<file path="config.mk">
export PLATFORM = ihp-sg13g2
export DESIGN_NAME = z88_sram_arbiter
export DESIGN_NICKNAME = d
export VERILOG_FILES = /design/src/rtl/z88_sram_arbiter.sv
export SDC_FILE = /design/constraint.sdc
export NUM_CORES = 1
export LEC_CHECK = 0
export ABC_AREA = 1
export BUFFER_PORTS_ARGS = -buffer_cell sg13g2_buf_2
export CORE_AREA = 18 18 91 94
export CTS_BUF_LIST = sg13g2_buf_4
export DETAILED_ROUTE_END_ITERATION = 6
export DIE_AREA = 0 0 109 112
export GPL_TIMING_DRIVEN = 0
export HOLD_SLACK_MARGIN = 0.06
export PLACE_DENSITY = 0.77
export SLEW_MARGIN = 10
export SYNTH_ARGS = -nofsm -noshare
export SYNTH_HDL_FRONTEND = slang
export SYNTH_SLANG_ARGS = --single-unit
</file>
<file path="constraint.sdc">
create_clock -name clk -period 0.8 [get_ports clk]
set_input_delay 0 -clock clk [delete_from_list [all_inputs] [get_ports clk]]
set_output_delay 0 -clock clk [all_outputs]
set_load 0.01 [all_outputs]
</file>
<file path="src/rtl/z88_sram_arbiter.sv">
// Slot-0 SRAM arbiter: the CPU has combinational priority and the LCD fetcher reads in free cycles.
// Optional macro SRAM_WAIT_EN: a CPU access during a video read stalls the CPU instead of aborting the read.
module z88_sram_arbiter #(
  parameter int AW      = 19,
  parameter int DW      = 8,
  parameter int ACC_CYC = 2
) (
  input  logic          clk,
  input  logic          reset_n,
  input  logic          cpu_ce_n,
  input  logic          cpu_oe_n,
  input  logic          cpu_we_n,
  input  logic [AW-1:0] cpu_a,
  input  logic [DW-1:0] cpu_do,
  output logic [DW-1:0] cpu_di,
  output logic          cpu_wait_n,
  input  logic          vid_req,
  input  logic [AW-1:0] vid_a,
  output logic          vid_ack,
  output logic [DW-1:0] vid_data,
  output logic [AW-1:0] ram_a,
  output logic [DW-1:0] ram_di,
  input  logic [DW-1:0] ram_do,
  output logic          ram_ce_n,
  output logic          ram_oe_n,
  output logic          ram_we_n
);

  typedef enum logic [1:0] {IDLE, VRD, ACK} state_t;

  localparam logic [3:0] CNT_LOAD = 4'(ACC_CYC - 1);

  state_t        state_q, state_d;
  logic [3:0]    cnt_q, cnt_d;
  logic          vid_ack_q, vid_ack_d;
  logic [DW-1:0] vid_data_q, vid_data_d;

  logic cpu_own;
  logic vid_own;
  logic cpu_stall;
  logic vid_abort;

`ifdef SRAM_WAIT_EN
  // A CPU access arriving mid-read waits for the video read to finish.
  assign cpu_stall = (state_q == VRD) && !cpu_ce_n;
  assign vid_abort = 1'b0;
  assign cpu_own   = reset_n && !cpu_ce_n && (state_q != VRD);
`else
  assign cpu_stall = 1'b0;
  assign vid_abort = !cpu_ce_n;
  assign cpu_own   = reset_n && !cpu_ce_n;
`endif

  assign vid_own    = reset_n && !cpu_own && (state_q == VRD);
  assign cpu_wait_n = !cpu_stall;
  assign vid_ack    = vid_ack_q;
  assign vid_data   = vid_data_q;
  assign cpu_di     = cpu_own ? ram_do : '1;

  always_comb begin
    ram_a    = '0;
    ram_di   = '0;
    ram_ce_n = 1'b1;
    ram_oe_n = 1'b1;
    ram_we_n = 1'b1;
    if (cpu_own) begin
      ram_a    = cpu_a;
      ram_di   = cpu_do;
      ram_ce_n = 1'b0;
      ram_oe_n = cpu_oe_n;
      ram_we_n = cpu_we_n;
    end else if (vid_own) begin
      ram_a    = vid_a;
      ram_ce_n = 1'b0;
      ram_oe_n = 1'b0;
    end
  end

  always_comb begin
    state_d    = state_q;
    cnt_d      = cnt_q;
    vid_ack_d  = 1'b0;
    vid_data_d = vid_data_q;
    case (state_q)
      IDLE: begin
        if (vid_req && cpu_ce_n) begin
          state_d = VRD;
          cnt_d   = CNT_LOAD;
        end
      end
      VRD: begin
        if (vid_abort) begin
          state_d = IDLE;
          cnt_d   = 4'd0;
        end else if (cnt_q == 4'd0) begin
          // The read completes even if the requester dropped vid_req early.
          vid_data_d = ram_do;
          vid_ack_d  = 1'b1;
          state_d    = ACK;
        end else begin
          cnt_d = cnt_q - 4'd1;
        end
      end
      ACK:     state_d = IDLE;
      default: state_d = IDLE;
    endcase
  end

  always_ff @(posedge clk or negedge reset_n) begin
    if (!reset_n) begin
      state_q    <= IDLE;
      cnt_q      <= 4'd0;
      vid_ack_q  <= 1'b0;
      vid_data_q <= '0;
    end else begin
      state_q    <= state_d;
      cnt_q      <= cnt_d;
      vid_ack_q  <= vid_ack_d;
      vid_data_q <= vid_data_d;
    end
  end

endmodule

</file>
==> results of run 1 <==
-- stage by stage --
step	setup TNS [ps]	setup slack, ps	power, mW	utilization (%)	hold slack (ps)
floorplan	-537	-80.5	1.90	-	70.4
CTS	-5610	-218	2.95	67.8	81.8
global route	-8320	-286	3.17	69.6	81.2
detailed placement	-13830	-480	2.35	56.6	185
finish	-6300	-218	3.02	69.6	85.6
global placement	-5260	-193	2.31	55.2	183
-- worst register-to-register path, stage delays in order (launching register included) --
cell      delay (ps)
dfrbpq_1         180
inv_2             40
nor2_2            60
nand2_2           80
buf_4             90
buf_8             70
nor2_2            70
buf_8             90
buf_8             70
buf_8             70
nor2_2            30
a21oi_2           50
-- cell usage after synthesis --
master,count
nand2b_1,2
inv_1,36
nor2_1,11
a21oi_2,1
a21oi_1,10
nand4_1,1
xnor2_1,1
nor2b_1,9
nand3_1,1
buf_2,1
buf_4,2
o21ai_1,23
nand2_1,42
buf_1,3
buf_8,1
nand2_2,2
tiehi,1
dfrbpq_1,15
nor2_2,3
-- power by group --
| part | switching, mW | total, mW | internal (mW) |
|---|---|---|---|
| combinational | 0.518 | 1.11 | 0.592 |
| sequential | 0.109 | 1.48 | 1.37 |
| clock | 0.188 | 0.429 | 0.240 |
-- kinds of logic (layout without fill, tap and decap cells) --
kind of cell / Yosys count / in the layout
AND/OR/NAND/NOR: 71 / 71
AO/OA/AOI/OAI: 34 / 34
other: 1 / 1
flip-flops: 15 / 15
buffers and inverters: 43 / 191
XOR/XNOR: 1 / 1
-- area by class of cell --
class / instances / area [sq um]
Tie cell: 1 / 7.26
Buffer: 7 / 118
Multi-Input combinational cell: 106 / 914
Clock buffer: 5 / 72.6
Fill cell: 264 / 1580
Timing Repair Buffer: 140 / 1550
Clock inverter: 3 / 16.3
Sequential cell: 15 / 742
Inverter: 36 / 205
-- layer usage --
metal	track usage (%)	wire length (microns)	vias to the layer above
Metal5	0	0	-
Metal4	0	47	0
Metal3	12.4	3080	14
Metal2	19.2	3680	614
Metal1	-	-	807
-- repair_timing --
action                                  4_1_cts  5_1_grt
pin swaps                                     5        8
resized for setup                            35       13
setup buffers                                12        3
endpoints found under the setup margin       50       38
hold buffers                                 10        0
hold endpoints to repair                     11        0
-- registers in the layout (all words and copies together), names as in the netlist --
signal and count:
cnt_q 4, state_q 2, vid_ack 1, vid_data 8
-- worst max-delay path by stage --
stage	start	to	slack, ps
after floorplan	cnt_q[1]	vid_data[7]	-80
after global placement	cnt_q[1]	vid_data[7]	-190
after detailed placement	reset_n	ram_a[17]	-480
after CTS	state_q[0]	ram_a[6]	-220
after global routing	state_q[0]	ram_a[10]	-290
final	state_q[0]	vid_data[7]	-220
==> impl_metrics.tcl, run 1 <==
set metrics [dict create \
    synth.distinct_cells 19 \
    num_vias 1435 \
    irDropWorstVdd_mv 5.16 \
    diodes 0 \
    netlist_area_sq_um 1910 \
    grt_pass1_wl_mm 10.3 \
    h-tree-depth 2 \
    initial_core_util_pct 36.7 \
    synthSimpleGateAreaFrac_pct 29.3 \
    critical_path_class "reg -> reg" \
    synth-xor-area-share_pct 0.760 \
    drt_iter0_drc 58 \
    finalCriticalPeriod_ps 1020 \
    grt_use_total_pct 7.65 \
    synth_comb_area_leader "simple AND/OR/NAND/NOR gates" \
    required_ps 860 \
    fmaxAchievable_mhz 982 \
    r2r_start "state_q[0]" \
    leakagePower_nw 133 \
    crit_slowest_cell "dfrbpq_1" \
    synth_warnings 1 \
    die_area_sq_um 12200 \
    wl_mm 6.81 \
    post-route-period-util_pct 127 \
    maxCapViolCount 0 \
    antenna_found_initial 0 \
    hp-class "in -> async" \
    finalSetupViolCount 35 \
    numPortBuffers 106 \
    r2r_end "vid_data[7]" \
    path_buf_inv 6 \
    instances_no_fill 313 \
    cts.path.max_buffers 2 \
    end_kind "register" \
    place_inst 281 \
    ys_seq_area_share_pct 38.5 \
    grt_max_degree 9 \
    hold_violations 0 \
    path_max_fanout 8 \
    avgSynthCellArea_sq_um 11.6 \
    gp_congestion 0.592 \
    cpMostUsedCell "buf_8" \
    wl_per_cell_microns 21.7 \
    clock_sinks 15 \
    clk_pin_slew_ps 40 \
    path_delay_family "buffers and inverters" \
    dpl_cell_area_sq_um 2950 \
    skew_ps 0.669 \
    synthMuxAreaShare_pct 0 \
    worstSkewPairLatency_ps 180 \
    dr.pass1.iters 4 \
    mostFrequentLayoutCells "buf_2, nand2_1, inv_1" \
    tightest_slew_ps 221 \
    synthCells 165 \
    netlist.area_leader.share_pct 38.5 \
    cp.arrival_ps 1080 \
    ff2ff_path_depth 11 \
    ys_ff_latch 15 \
    grt_pass1_vias 1544 \
    critical_path_cell_count 11 \
    crit_path_start_kind "register" \
    setup_ws_ps -218 \
    powerDensity_nw_per_um2 834 \
    ff2ff_setup_slack_ps -220 \
    root_buffer "buf_4" \
    synth_compound_area_share_pct 16.4 \
    mostFrequentLayoutCell "buf_2" \
    rsz0062_at_grt "true" \
    area_growth_pct 89.8 \
    overflow 0 \
    ios 108 \
    cts_tree "built" \
    fin_nets 372 \
    drc_errors 0 \
    die_h_microns 112 \
    timing.slew.headroom_pct 91.2 \
    num_tap_cells 0 \
    dpl.hpwl_mm 5.41 \
    slowest_delay_ps 180 \
    synthTopCellsByArea "dfrbpq_1, nand2_1, o21ai_1" \
    status "complete, but fails checks" \
    die_x_microns 109 \
    core_area_sq_um 5210 \
    path_cells "inv_2, nor2_2, nand2_2, buf_4, buf_8, nor2_2, buf_8, buf_8, buf_8, nor2_2, a21oi_2" \
    violations "setup timing" \
    drive_above_1_share_pct 47.9 \
    num_rows 19 \
    drv_fanout 0 \
    cts_made_buffers 5 \
    synth_nets 225 \
    viasPerCell 4.58 \
    yosysTopAreaCell "dfrbpq_1" \
    finalInstanceArea_sq_um 3620 \
    antenna_left 0 \
    drv_slew 0 \
]
Power figures use the tool's default switching activity.
==> run 2: changes to the inputs <==
Settings changed: SKIP_LAST_GASP from default to 1.
==> run 2 against run 1 <==
  * The flow still finishes with violations (setup timing)
  * Via count rose by 4.4%
  * Total power up 1.7%
  * Non-clock buffer count grew 4
  * Final cell count grew 1.3%
  * Clock skew grew 2.7 ps
  * Sequential cell count unchanged
  * Critical endpoint is now cnt_q[2]
  * Largest cell class unchanged
==> impl_metrics.tcl, run 2 (synthesis results as in run 1) <==
set metrics [dict create \
    ios 108 \
    viasPerCell 4.73 \
    grt_pass1_wl_mm 10.3 \
    die_x_microns 109 \
    dr.pass1.iters 4 \
    clk_pin_slew_ps 40 \
    diodes 0 \
    cts_tree "built" \
    critical_path_class "reg -> reg" \
    overflow 0 \
    cts.path.max_buffers 2 \
    ff2ff_setup_slack_ps -280 \
    fmaxAchievable_mhz 929 \
    ff2ff_path_depth 10 \
    die_area_sq_um 12200 \
    finalCriticalPeriod_ps 1080 \
    r2r_end "cnt_q[2]" \
    num_tap_cells 0 \
    grt_pass1_vias 1539 \
    num_rows 19 \
    grt_max_degree 9 \
    fin_nets 376 \
    end_kind "register" \
    dpl.hpwl_mm 5.41 \
    largest_reg_flops 8 \
    gp_congestion 0.592 \
    area_growth_pct 91.1 \
    r2r_start "state_q[1]" \
    wl_mm 7.30 \
    irDropWorstVdd_mv 7.62 \
    wl_per_cell_microns 23.0 \
    clock_sinks 15 \
    num_vias 1498 \
    numPortBuffers 106 \
    mostFrequentLayoutCells "buf_2, nand2_1, inv_1" \
    timing.slew.headroom_pct 91.0 \
    leakagePower_nw 132 \
    worstSkewPairLatency_ps 180 \
    powerDensity_nw_per_um2 843 \
    antenna_found_initial 0 \
    cts_made_buffers 5 \
    drive_above_1_share_pct 47.6 \
    post-place-ws_ps -480 \
    drv_fanout 0 \
    violations "setup timing" \
    hp-class "in -> async" \
    setup_ws_ps -276 \
    drt_iter0_drc 79 \
    utilization_pct 70.1 \
    h-tree-depth 2 \
    nFillCells 262 \
    status "complete, but fails checks" \
    die_h_microns 112 \
    tns_ps -6770 \
    crit_path_start_kind "register" \
    drv_slew 0 \
    antenna_left 0 \
    finalSetupViolCount 36 \
    hold_violations 0 \
    initial_core_util_pct 36.7 \
    drc_errors 0 \
    cp.arrival_ps 1130 \
    tightest_slew_ps 226 \
    grt_use_total_pct 7.66 \
    post-route-period-util_pct 135 \
    maxCapViolCount 0 \
    path_max_fanout 7 \
    core_area_sq_um 5210 \
    mostFrequentLayoutCell "buf_2" \
    root_buffer "buf_4" \
    required_ps 860 \
    rsz0062_at_grt "true" \
    skew_ps 3.35 \
]
[run 2: layer usage]
metal	routed length (microns)	vias up	global-route usage (%)
Metal5	0	-	0
Metal4	142	0	0
Metal3	3200	26	12.4
Metal2	3960	659	19.2
Metal1	-	813	-
[run 2: worst max-delay path by stage]
stage                     cells after the start  slack, ps  startpoint           to
after detailed placement                     11       -480     reset_n    ram_a[17]
final                                        10       -280  state_q[1]     cnt_q[2]
after floorplan                               6        -80    cnt_q[1]  vid_data[7]
after global placement                        6       -190    cnt_q[1]  vid_data[7]
after global routing                         10       -330  state_q[1]     cnt_q[2]
after CTS                                     9       -220  state_q[0]     ram_a[6]
[run 2: timing repair]
item,4_1_cts,5_1_grt
resized for setup,32,17
setup buffers,12,8
hold buffers,10,0
hold endpoints to repair,11,0
setup endpoints to repair,50,42
pin swaps,5,8
[run 2: area by class of cell]
type                    instances  area, sq um  area share (%)
clock inverters                 3         16.3           0.448
flip-flops and latches         15          742            20.3
clock buffers                   5         72.6            1.99
repair buffers                144         1570            43.0
plain buffers                   7          118            3.23
multi-input cells             106          918            25.2
tie cells                       1         7.26           0.199
inverters                      36          205            5.62
[run 2: through the flow]
step	area, sq um	hold WS (ps)	std cells	power, mW
detailed placement	2950	185	281	2.35
floorplan	1910	70.4	165	1.90
finish	3650	80.8	317	3.07
global route	3650	81.3	317	3.22
global placement	2870	183	271	2.31
CTS	3490	81.8	311	2.95
[run 2: worst max-delay path, stage by stage (launching register included)]
cell and delay, ps:
dfrbpq_2 210, nor2_2 70, nand2_2 80, buf_4 90, buf_8 70, nor2_2 80
buf_8 100, buf_8 70, nor2b_1 50, nand2_1 50, nand2_1 70
[run 2: report_power, final]
group | total (mW) | internal, mW | switching [mW]
Clock | 0.435 | 0.240 | 0.195
Sequential | 1.48 | 1.37 | 0.106
Combinational | 1.16 | 0.609 | 0.550
Total | 3.07 | 2.22 | 0.852
==> run 3: changes to the inputs <==
==> constraint.sdc (replaced) <==
create_clock -name clk -period 0.8 [get_ports clk]
set_input_delay 0.08 -clock clk [delete_from_list [all_inputs] [get_ports clk]]
set_output_delay 0.08 -clock clk [all_outputs]
set_load 0.01 [all_outputs]
==> run 3 against run 2 <==
  * The flow still finishes with violations (setup timing)
  * Register-to-register slack improved by 40 ps
  * Non-clock buffer count is 7 lower
  * Worst setup slack worse by 30 ps
  * Final cell count is 2.2% lower
  * Global-route usage shrank 0.21 points
  * Total power up 0.20%
  * Critical path depth shrank 1
  * Sequential power about the same
  * Via count down 5.7%
  * Sequential cell count unchanged
  * Clock power decreased by 2%
  * Highest routed layer unchanged
==> impl_metrics.tcl, run 3 (synthesis results as in run 1) <==
set metrics [dict create \
    mostFrequentLayoutCell "buf_2" \
    crit_path_start_kind "register" \
    powerDensity_nw_per_um2 859 \
    wl_mm 6.86 \
    overflow 0 \
    r2r_end "vid_data[7]" \
    drt_iter0_drc 74 \
    antenna_left 0 \
    largest_reg_flops 8 \
    drv_slew 0 \
    mostFrequentLayoutCells "buf_2, nand2_1, inv_1" \
    setup_ws_ps -306 \
    area_growth_pct 87.9 \
    dpl_cell_area_sq_um 2950 \
    metal2_length_mm 3.80 \
    r2r_start "state_q[0]" \
    cpMostUsedCell "nand2_2" \
    gp_congestion 0.589 \
    hold_buffers 0 \
    root_buffer "buf_4" \
    finalSetupViolCount 43 \
    intPower_mw 2.24 \
    critical_path_class "reg -> out" \
    post-route-period-util_pct 138 \
    rsz0062_at_grt "true" \
    worstSkewPairLatency_ps 180 \
    grt_use_total_pct 7.45 \
    finalCriticalPeriod_ps 1110 \
    status "complete, but fails checks" \
    initial_core_util_pct 36.7 \
    hold_violations 0 \
    fin_nets 369 \
    required_ps 720 \
    top_usage_layer "Metal2" \
    drive_above_1_share_pct 50.0 \
    grt_use_metal3_pct 11.9 \
    slowest_delay_ps 180 \
    irDropWorstVdd_mv 11.9 \
    p_sw_share_pct 27.4 \
    instances_no_fill 310 \
    cp.arrival_ps 1030 \
    ff2ff_path_depth 11 \
    die_h_microns 112 \
    die_area_sq_um 12200 \
    grt_pass1_vias 1503 \
    path_cells "inv_2, nor2_2, nand2_2, inv_4, nand2_2, buf_8, buf_16, o21ai_1, buf_2" \
    clock_sinks 15 \
    die_x_microns 109 \
    p_sw_uw 844 \
    sequentialPowerShare_pct 48.2 \
    end_kind "output pin" \
    grt_pass1_wl_mm 10.0 \
    use_metal2_pct 19.0 \
    tns_ps -9510 \
    timing.slew.headroom_pct 91.0 \
    cts_made_buffers 5 \
    drc_errors 0 \
    diodes 0 \
    route.metal4.wl_microns 70 \
    leakagePower_nw 138 \
    wl_per_cell_microns 22.1 \
    holdPathEnd "vid_data[7]" \
    combPwrFrac_pct 37.9 \
    viasPerCell 4.56 \
    num_tap_cells 0 \
    tightest_slew_ps 226 \
    clock_power_share_pct 13.9 \
    cts_tree "built" \
    fmaxAchievable_mhz 904 \
    drv_fanout 0 \
    holdPathStages 3 \
    ff2ff_setup_slack_ps -240 \
    num_rows 19 \
    path_buf_inv 5 \
    dr.pass1.iters 4 \
    ios 108 \
    routed-wl-metal3_mm 2.99 \
    numPortBuffers 106 \
    num_vias 1413 \
    multiInputGateArea_sq_um 947 \
    h-tree-depth 2 \
    maxCapViolCount 0 \
    core_area_sq_um 5210 \
    clk_pin_slew_ps 40 \
    dpl.hpwl_mm 5.35 \
    finalInstanceArea_sq_um 3590 \
    skew_ps 5.49 \
    place_inst 281 \
    crit_slowest_cell "dfrbpq_1" \
    path_max_fanout 8 \
    antenna_found_initial 0 \
    violations "setup timing" \
    hp-class "in -> reg" \
    grt_util_metal4_pct 0 \
    register_area_sq_um 740 \
    nFillCells 254 \
    path_delay_family "buffers and inverters" \
    grt_max_degree 9 \
    min_from "ram_do[7]" \
    cts.path.max_buffers 2 \
]
## run 3: changes by cell type in the layout (fill, tap and decap cells not counted), sizes merged
cell         before  now
buf             146  149
dlygate4sd3      10    0
## run 3: power groups by stage
| stage | Clock, mW | Combinational [mW] | Sequential, mW |
|---|---|---|---|
| finish | 0.427 | 1.17 | 1.48 |
| global route | 0.474 | 1.28 | 1.50 |
| CTS | 0.430 | 1.03 | 1.47 |
| detailed placement | 0 | 0.864 | 1.48 |
| global placement | 0 | 0.835 | 1.48 |
| floorplan | 0 | 0.393 | 1.51 |
## run 3: layer usage
metal,vias up,share of wire [%]
Metal1,793,-
Metal2,602,55
Metal3,18,44
Metal4,0,1.0
Metal5,-,0
## run 3: stage by stage
stage	setup WS (ps)	hold WS, ps	total power, mW	util [%]
final	-306	83.3	3.08	68.9
after global routing	-379	85.6	3.26	68.9
after CTS	-310	73.4	2.93	65.4
after detailed placement	-650	265	2.34	56.6
after global placement	-318	263	2.31	55.2
after floorplan	-80.5	177	1.90	-
## run 3: layout make-up
type,count,area share (%)
buffer,7,3.95
clock buffer,5,2.02
clock inverter,3,0.455
inverter,36,5.67
multi-input combinational,106,26.4
sequential,15,20.6
tie,1,0.202
timing repair buffer,137,40.7
## run 3: repair_timing
item / in CTS / in global routing
gates resized for setup: 37 / 20
pin swaps: 7 / 13
setup buffers: 21 / 3
setup endpoints to repair: 50 / 52
## run 3: worst max-delay path by stage
stage                        to  startpoint  cells after the start  slack [ps]
floorplan           vid_data[7]    cnt_q[1]                      6         -80
global placement      ram_a[17]     reset_n                      8        -320
detailed placement    ram_a[17]     reset_n                     11        -650
CTS                    ram_a[7]  state_q[0]                      9        -310
global route           ram_a[5]  state_q[0]                      9        -380
finish                 ram_a[7]  state_q[0]                      9        -310
## run 3: worst register-to-register path: cells and delay by family (launching register included)
| family | cells | stage delay (ps) |
|---|---|---|
| buffers and inverters | 6 | 430 |
| AO/OA/AOI/OAI | 1 | 50 |
| AND/OR/NAND/NOR | 4 | 250 |
| flip-flops | 1 | 180 |
